===== src/rtl/frame_addr_gen.sv =====
// Framing-stage read-address sequencer: walks overlapping frames over the sample buffer.
// Optional inter-frame idle gap is enabled with the FRAME_GAP_EN macro.
module frame_addr_gen #(
  parameter int ADDR_WIDTH = 10,
  parameter int CNT_WIDTH  = 8
) (
  input  logic                  clk,
  input  logic                  rst,
  input  logic                  start,
  input  logic                  abort,
  input  logic [CNT_WIDTH-1:0]  frame_len_val,
  input  logic [ADDR_WIDTH-1:0] hop_size,
  input  logic [CNT_WIDTH-1:0]  frame_num_val,
  input  logic                  rd_ready,
`ifdef FRAME_GAP_EN
  input  logic [CNT_WIDTH-1:0]  gap_val,
`endif
  output logic                  rd_valid,
  output logic [ADDR_WIDTH-1:0] rd_addr,
  output logic                  frame_first,
  output logic                  frame_last,
  output logic [CNT_WIDTH-1:0]  frame_idx,
  output logic                  busy,
  output logic                  done
);

  typedef enum logic [1:0] {
    S_IDLE,
    S_RUN,
    S_DONE
`ifdef FRAME_GAP_EN
    , S_GAP
`endif
  } state_e;

  state_e                state_q, state_d;
  logic [ADDR_WIDTH-1:0] base_q, base_d, hop_q, hop_d;
  logic [CNT_WIDTH-1:0]  sample_q, sample_d, frame_q, frame_d;
  logic [CNT_WIDTH-1:0]  len_q, len_d, num_q, num_d;
`ifdef FRAME_GAP_EN
  logic [CNT_WIDTH-1:0]  gap_len_q, gap_len_d, gap_cnt_q, gap_cnt_d;
`endif

  logic                  rd_valid_d, frame_first_d, frame_last_d, busy_d, done_d;
  logic [ADDR_WIDTH-1:0] rd_addr_d;
  logic [CNT_WIDTH-1:0]  frame_idx_d;

  always_comb begin
    state_d  = state_q;
    base_d   = base_q;
    hop_d    = hop_q;
    sample_d = sample_q;
    frame_d  = frame_q;
    len_d    = len_q;
    num_d    = num_q;
`ifdef FRAME_GAP_EN
    gap_len_d = gap_len_q;
    gap_cnt_d = gap_cnt_q;
`endif
    case (state_q)
      S_IDLE: if (start) begin
        len_d    = frame_len_val;
        hop_d    = hop_size;
        num_d    = frame_num_val;
`ifdef FRAME_GAP_EN
        gap_len_d = gap_val;
`endif
        base_d   = '0;
        sample_d = '0;
        frame_d  = '0;
        state_d  = S_RUN;
      end
      S_RUN: if (rd_ready) begin
        if (sample_q != len_q) begin
          sample_d = sample_q + CNT_WIDTH'(1);
        end else if (frame_q != num_q) begin
          sample_d = '0;
          frame_d  = frame_q + CNT_WIDTH'(1);
          base_d   = base_q + hop_q;
`ifdef FRAME_GAP_EN
          gap_cnt_d = '0;
          state_d   = S_GAP;
`endif
        end else begin
          state_d = S_DONE;
        end
      end
`ifdef FRAME_GAP_EN
      // gap_len+1 idle cycles: counter runs 0..gap_len inclusive
      S_GAP: begin
        if (gap_cnt_q == gap_len_q) state_d = S_RUN;
        else gap_cnt_d = gap_cnt_q + CNT_WIDTH'(1);
      end
`endif
      S_DONE: begin
        state_d  = S_IDLE;
        base_d   = '0;
        sample_d = '0;
        frame_d  = '0;
      end
      default: state_d = S_IDLE;
    endcase

    // abort beats any transfer on the same edge; the beat is not delivered
    if (abort && state_q != S_IDLE) begin
      state_d  = S_IDLE;
      base_d   = '0;
      sample_d = '0;
      frame_d  = '0;
    end

    // outputs are registered copies of the next-state view
    rd_valid_d    = (state_d == S_RUN);
    rd_addr_d     = rd_valid_d ? base_d + ADDR_WIDTH'(sample_d) : '0;
    frame_first_d = rd_valid_d && (sample_d == '0);
    frame_last_d  = rd_valid_d && (sample_d == len_d);
    frame_idx_d   = rd_valid_d ? frame_d : '0;
    busy_d        = (state_d != S_IDLE);
    done_d        = (state_d == S_DONE);
  end

  always_ff @(posedge clk) begin
    if (rst) begin
      state_q     <= S_IDLE;
      base_q      <= '0;
      hop_q       <= '0;
      sample_q    <= '0;
      frame_q     <= '0;
      len_q       <= '0;
      num_q       <= '0;
`ifdef FRAME_GAP_EN
      gap_len_q   <= '0;
      gap_cnt_q   <= '0;
`endif
      rd_valid    <= 1'b0;
      rd_addr     <= '0;
      frame_first <= 1'b0;
      frame_last  <= 1'b0;
      frame_idx   <= '0;
      busy        <= 1'b0;
      done        <= 1'b0;
    end else begin
      state_q     <= state_d;
      base_q      <= base_d;
      hop_q       <= hop_d;
      sample_q    <= sample_d;
      frame_q     <= frame_d;
      len_q       <= len_d;
      num_q       <= num_d;
`ifdef FRAME_GAP_EN
      gap_len_q   <= gap_len_d;
      gap_cnt_q   <= gap_cnt_d;
`endif
      rd_valid    <= rd_valid_d;
      rd_addr     <= rd_addr_d;
      frame_first <= frame_first_d;
      frame_last  <= frame_last_d;
      frame_idx   <= frame_idx_d;
      busy        <= busy_d;
      done        <= done_d;
    end
  end

endmodule


===== config.mk =====
export PLATFORM = ihp-sg13g2
export DESIGN_NAME = frame_addr_gen
export DESIGN_NICKNAME = d
export VERILOG_FILES = /design/src/rtl/frame_addr_gen.sv
export SDC_FILE = /design/constraint.sdc
export NUM_CORES = 1
export LEC_CHECK = 0
export BUFFER_PORTS_ARGS = -buffer_cell sg13g2_buf_2
export CAP_MARGIN = 20
export CORE_UTILIZATION = 54
export CTS_CLUSTER_SIZE = 7
export DETAILED_ROUTE_END_ITERATION = 8
export PLACE_DENSITY_LB_ADDON = 0.25
export SYNTH_ARGS = -nofsm -noshare
export SYNTH_HDL_FRONTEND = slang
export SYNTH_SLANG_ARGS = --single-unit

===== constraint.sdc =====
create_clock -name clk -period 2.44 [get_ports clk]
set_input_delay 0.366 -clock clk [delete_from_list [all_inputs] [get_ports clk]]
set_output_delay 0.366 -clock clk [all_outputs]
set_load 0.01 [all_outputs]

==> results.txt, run 1 <==
status - finished with violations
failing checks - max-fanout violations
Storage cell area - 3687 um2
RSZ-0062 raised after global routing - yes
first-pass GRT wire length - 28940 um
Synth Instances - 586
fin worst setup slack - 0.02169 ns
critical path class - flip-flop to flip-flop
Skew-Pair Late Insertion Delay - 0.34 ns
Routed WL - 18540 um
initial antenna violation count - 0
GP Congestion - 0.5066
wire length per cell - 23.58 um
Lkg Pwr - 380.2 nW
hold crit path type - input port to flip-flop
maximum clock rate - 413.5 MHz
area post-placement - 9836 um2
gr ovfl total - 0
GRT Util Overall - 9.650%
synth warn - 1
CP Data Required Time - 2.66 ns
register-to-register setup slack - 0.02 ns
Max Cap Violations - 0
DRC viols - 0
final net count - 814
Cell Area, Synth - 8731 um2
Setup Skew - 0.007140 ns
most frequent cells in the layout - 89 x buf_1, 76 x nand2_1, 75 x tiehi, 68 x dfrbpq_1, 67 x nor2_1
Well Taps - 0
Slew HR - 78.48%
power per cell area - 271.6 nW/um2
CTS tree - built
Tightest Pin Transition - 0.5397 ns
vias per inst - 5.955
max-fanout violation count - 1
Setup WS pre-CTS - -0.02771 ns
commonest non-fill, non-tap cell in the layout - buf_1
multi-input logic area - 4458 um2
post-route ant nets - 0
Worst Setup End Kind - flip-flop
maximum fanout along the worst path - 4
Pre-antenna DRT Iters - 5
CP startpoint kind - flip-flop
Hold Crit Depth - 3
CTS H-tree lvls - 4
largest net degree at the start of global routing - 17
number of global-route vias before repair - 4580
core area - 15810 um2
Die H - 162.2 um
Post-CTS Hold Fix Bufs - 0
register area share after synthesis - 42.08%
CTS Buffer Depth - 2
WP data arrival - 2.63 ns
Total Power - 2.843 mW
VDD IR max - 5387 uV
Port Buffers - 53
R2R cell count - 13
Layout area overhead - 19.91%
Slew Limit Fails - 0
top-level port count - 54
Initial Util - 55.23%
post-route design area - 10470 um2
Reg clk slew, reported paths - 0.04 ns
capture point of the worst reg-to-reg path - rd_addr[8]
Seq cells post-synth - 75
Final Cycle Share - 99.11%
final setup TNS - 0 ns
total CTS buffers - 17
Die ar. - 26290 um2
worst reg2reg startpoint - sample_q[6]
Final Setup Violations - 0
num rows - 33
final hold violations - 0
antenna cells - 0
final period demand of the worst path - 2.418 ns
Initial DRC Count - 386
vias - 4681
Clock Sinks - 75
syn avg cell area - 14.90 um2
DP HPWL - 14630 um
CTS root buf - buf_4
Hold Crit Endpoint - num_q[3]
# fillers - 839
Final Util - 66.23%
hold wc startpoint - frame_num_val[3]
Cell variety after synth - 34
proportion of layout cells with a drive suffix above 1 - 12.72%
Die W - 162.2 um
## cells by family after synthesis
family	after synthesis	synth area share, %
AOI/OAI and AO/OA	102	12.05
xor gates and xnor gates	44	7.315
and+or+nand+nor	275	27.14
other	1	0.08313
muxes	20	4.156
DFF	75	42.08
buffers and inverters	69	7.170
## Yosys cell counts
| cell type | number | share of area, % |
|---|---|---|
| nand2_1 | 76 | 6.3 |
| dfrbpq_1 | 75 | 42 |
| nor2_1 | 67 | 5.6 |
| a21oi_1 | 44 | 4.6 |
| xnor2_1 | 34 | 5.7 |
| buf_1 | 30 | 2.5 |
| o21ai_1 | 27 | 2.8 |
| nand3_1 | 22 | 2.3 |
| mux2_1 | 20 | 4.2 |
| inv_1 | 18 | 1.1 |
| and2_1 | 17 | 1.8 |
| nand4_1 | 17 | 2.1 |
| nor2b_1 | 16 | 1.7 |
| a221oi_1 | 15 | 2.5 |
| nor3_1 | 15 | 1.6 |
| buf_4 | 12 | 2.0 |
| nor4_1 | 11 | 1.4 |
| xor2_1 | 10 | 1.7 |
| a22oi_1 | 8 | 0.99 |
| a21o_1 | 7 | 1.0 |
| nand2b_1 | 7 | 0.73 |
| or2_1 | 7 | 0.73 |
| and4_1 | 5 | 0.83 |
| and3_1 | 4 | 0.58 |
| buf_8 | 4 | 1.1 |
| or3_1 | 4 | 0.58 |
| buf_2 | 3 | 0.31 |
| nor2_2 | 3 | 0.37 |
| inv_2 | 2 | 0.17 |
| or4_1 | 2 | 0.33 |
| a21oi_2 | 1 | 0.17 |
| nand3b_1 | 1 | 0.15 |
| nor3_2 | 1 | 0.19 |
| tiehi | 1 | 0.083 |
## report_power, final
group          switching, mW  internal [mW]
clock                  0.351          0.500
combinational          0.166          0.105
sequential            0.0163           1.70
## layer usage
metal	track usage, %	routed length [um]	share of wire (%)
Metal3	14.39	7577	41
Metal5	0	0	0
Metal4	0.6211	1321	7.1
Metal2	24.86	9638	52
## worst max-delay path by stage
| stage | to | start | cells after the start |
|---|---|---|---|
| 3_3_place_gp | rd_addr[8] | sample_q[1] | 13 |
| 3_5_place_dp | rd_addr[8] | sample_q[1] | 12 |
| 4_1_cts | rd_addr[8] | sample_q[5] | 12 |
| 6_report | rd_addr[8] | sample_q[6] | 13 |
| 2_1_floorplan | rd_addr[8] | state_q[0] | 15 |
| 5_1_grt | rd_addr[9] | sample_q[6] | 13 |
## metrics by stage
step / hold WS [ns] / std cells
after floorplan: 0.2776 / 660
after global placement: 0.2965 / 745
after detailed placement: 0.3028 / 745
after CTS: 0.1848 / 769
after global routing: 0.1704 / 786
final: 0.1975 / 786
## layout make-up
cell class | count | area share (%)
Multi-Input combinational cell | 441 | 42.58
Sequential cell | 75 | 35.22
Timing Repair Buffer | 153 | 11.92
Tie cell | 75 | 5.199
Clock buffer | 17 | 3.743
Inverter | 20 | 1.075
Clock inverter | 5 | 0.2600
## worst max-delay path, stage by stage (launching register included)
cell      delay [ns]
dfrbpq_2        0.21
xnor2_1         0.11
and4_1          0.23
nand3_1         0.19
buf_2           0.13
o21ai_1         0.14
nand4_1         0.13
a21o_2          0.20
a221oi_1        0.23
or3_1           0.16
nand3_1         0.13
a22oi_1         0.18
o21ai_1         0.10
mux2_1          0.14
## flip-flops by register name, summed over array words and instances, names as in the netlist
register	count
state_q	1
sample_q	8
frame_idx	8
done	1
len_q	8
num_q	8
frame_last	1
busy	1
frame_q	8
rd_addr	10
base_q	10
frame_first	1
hop_q	10
## timing repair
action | CTS | global route
endpoints found under the setup margin | 2 | 5
resized for setup | 0 | 15
setup buffers | 2 | 17
pin swaps | 1 | 27
Power figures use the tool's default switching activity.
==> run 2: changes to the inputs <==
--- a/config.mk
+++ b/config.mk
@@ -11,6 +11,7 @@
 export CTS_CLUSTER_SIZE = 7
 export DETAILED_ROUTE_END_ITERATION = 8
 export PLACE_DENSITY_LB_ADDON = 0.25
+export RECOVER_POWER = 100
 export SYNTH_ARGS = -nofsm -noshare
 export SYNTH_HDL_FRONTEND = slang
 export SYNTH_SLANG_ARGS = --single-unit
==> results.txt, run 2 (same netlist as run 1, synthesis figures left out) <==
status - finished with violations (unchanged)
failing checks - max-fanout violations (unchanged)
maximum fanout along the worst path - 5 (was 4)
total CTS buffers - 17 (unchanged)
top-level port count - 54 (unchanged)
Metal2 Routed Length - 9505 um (was 9638 um)
core area - 15810 um2 (unchanged)
Metal4 WL - 1413 um (was 1321 um)
CP startpoint kind - flip-flop (unchanged)
P_int - 2.308 mW (was 2.309 mW)
Final Cycle Share - 99.46% (was 99.11%)
post-route design area - 10420 um2 (was 10470 um2)
Skew-Pair Late Insertion Delay - 0.34 ns (about the same)
combinational share of power - 9.5% (about the same)
CTS tree - built (unchanged)
Setup WS pre-CTS - -0.02771 ns (unchanged)
Tightest Pin Transition - 0.5421 ns (was 0.5397 ns)
GRT Util Overall - 9.650% (unchanged)
CTS Buffer Depth - 2 (unchanged)
CP Data Required Time - 2.66 ns (about the same)
Slew HR - 78.38% (was 78.48%)
num rows - 33 (unchanged)
area post-placement - 9836 um2 (unchanged)
critical path class - flip-flop to flip-flop (unchanged)
routed wl Metal3 - 7604 um (was 7577 um)
largest net degree at the start of global routing - 17 (unchanged)
max-fanout violation count - 1 (unchanged)
Pre-antenna DRT Iters - 5 (unchanged)
Initial Util - 55.23% (unchanged)
DP HPWL - 14630 um (unchanged)
power per cell area - 272.6 nW/um2 (was 271.6 nW/um2)
Clock Sinks - 75 (unchanged)
Max Cap Violations - 0 (unchanged)
most frequent cells in the layout - 113 x buf_1, 76 x nand2_1, 75 x tiehi, 68 x nor2_1, 68 x dfrbpq_1 (was 89 x buf_1, 76 x nand2_1, 75 x tiehi, 68 x dfrbpq_1, 67 x nor2_1)
Total Power - 2.841 mW (was 2.843 mW)
hold crit path type - input port to flip-flop (unchanged)
sw frac - 18.73% (was 18.76%)
Die W - 162.2 um (unchanged)
Largest regs - base_q x10, hop_q x10, rd_addr x10 (unchanged)
Reg power frac - 60.6% (was 60.5%)
Worst Setup End Kind - flip-flop (unchanged)
commonest non-fill, non-tap cell in the layout - buf_1 (unchanged)
Routed WL - 18540 um (about the same)
fin worst setup slack - 0.01319 ns (was 0.02169 ns)
Die ar. - 26290 um2 (unchanged)
gr ovfl total - 0 (unchanged)
post-route ant nets - 0 (unchanged)
Die H - 162.2 um (unchanged)
uppermost routed layer - Metal5 (was Metal4)
VDD IR max - 5365 uV (was 5387 uV)
first-pass GRT wire length - 28940 um (unchanged)
vias - 4677 (was 4681)
RSZ-0062 raised after global routing - yes (unchanged)
initial antenna violation count - 0 (unchanged)
Initial DRC Count - 352 (was 386)
Layout area overhead - 19.37% (was 19.91%)
final period demand of the worst path - 2.427 ns (was 2.418 ns)
Port Buffers - 53 (unchanged)
WP data arrival - 2.64 ns (was 2.63 ns)
number of global-route vias before repair - 4580 (unchanged)
Reg clk slew, reported paths - 0.04 ns (about the same)
final hold violations - 0 (unchanged)
clock share of power - 29.9% (about the same)
final net count - 814 (unchanged)
Setup Skew - 0.007672 ns (was 0.007140 ns)
wire length per cell - 23.59 um (was 23.58 um)
Final Setup Violations - 0 (unchanged)
NetSw - 0.5320 mW (was 0.5334 mW)
final setup TNS - 0 ns (unchanged)
GP Congestion - 0.5066 (unchanged)
vias per inst - 5.950 (was 5.955)
CTS root buf - buf_4 (unchanged)
Slew Limit Fails - 0 (unchanged)
Well Taps - 0 (unchanged)
antenna cells - 0 (unchanged)
DRC viols - 0 (unchanged)
Lkg Pwr - 380.0 nW (was 380.2 nW)
CTS H-tree lvls - 4 (unchanged)
maximum clock rate - 412.1 MHz (was 413.5 MHz)
proportion of layout cells with a drive suffix above 1 - 9.542% (was 12.72%)
-- run 2: changes by cell type in the layout (fill, tap and decap cells not counted) --
cell / previous run / this run
buf_1: 89 / 113
nor2_1: 67 / 68
buf_2: 60 / 36
nor2_2: 3 / 2
-- run 2: power by group through the flow --
stage | Sequential, mW | Clock [mW] | Combinational (mW)
finish | 1.72 | 0.850 | 0.270
floorplan | 1.73 | 0 | 0.180
CTS | 1.72 | 0.871 | 0.259
global route | 1.72 | 0.925 | 0.299
global placement | 1.74 | 0 | 0.247
detailed placement | 1.74 | 0 | 0.253
-- run 2: routing by layer --
metal,vias to the layer above,GRT usage [%]
Metal1,2380,-
Metal2,2060,24.86
Metal3,230,14.39
Metal4,7,0.6211
Metal5,-,0
-- run 2: worst max-delay path, cell delays in order, from the launching register on --
cell and delay, ns:
dfrbpq_2 0.21, xnor2_1 0.10, and4_1 0.23, nand3_1 0.18, buf_1 0.12, nor2_2 0.08, buf_1 0.14, mux2_1 0.18
o21ai_1 0.15, buf_2 0.16, o21ai_1 0.08, or3_1 0.15, nand3_1 0.07, a22oi_1 0.13, o21ai_1 0.14, mux2_1 0.18
-- run 2: timing repair --
action | 4_1_cts | 5_1_grt
setup buffers | 2 | 17
hold buffers | 0 | 0
gates cloned | 0 | 0
setup endpoints to repair | 2 | 5
resized for setup | 0 | 15
pin swaps | 1 | 27
endpoints found under the hold margin | 0 | 0
-- run 2: per-stage QoR --
stage          util, %  hold slack [ns]  cells
3_5_place_dp     62.22           0.3028    745
3_3_place_gp     62.22           0.2965    745
4_1_cts          65.01           0.1848    769
5_1_grt          65.93           0.1704    786
2_1_floorplan        -           0.2776    660
6_report         65.93           0.1984    786
-- run 2: final timing paths --
check	startpoint	end	slack, ns	cells past startpoint
setup reg to reg	sample_q[6]	rd_addr[8]	0.01	15
hold / removal	frame_num_val[3]	num_q[3]	0.20	3
hold reg to reg	hop_q[5]	hop_q[5]	0.31	2
setup / recovery	sample_q[6]	rd_addr[8]	0.01	15
-- run 2: final cells by class --
type / count / area (um2)
clock buffers: 17 / 391.9
clock inverters: 5 / 27.22
fillers: 849 / 5385
inverters: 20 / 112.5
multi-input cells: 441 / 4454
flip-flops and latches: 75 / 3687
tie cells: 75 / 544.3
repair buffers: 153 / 1205
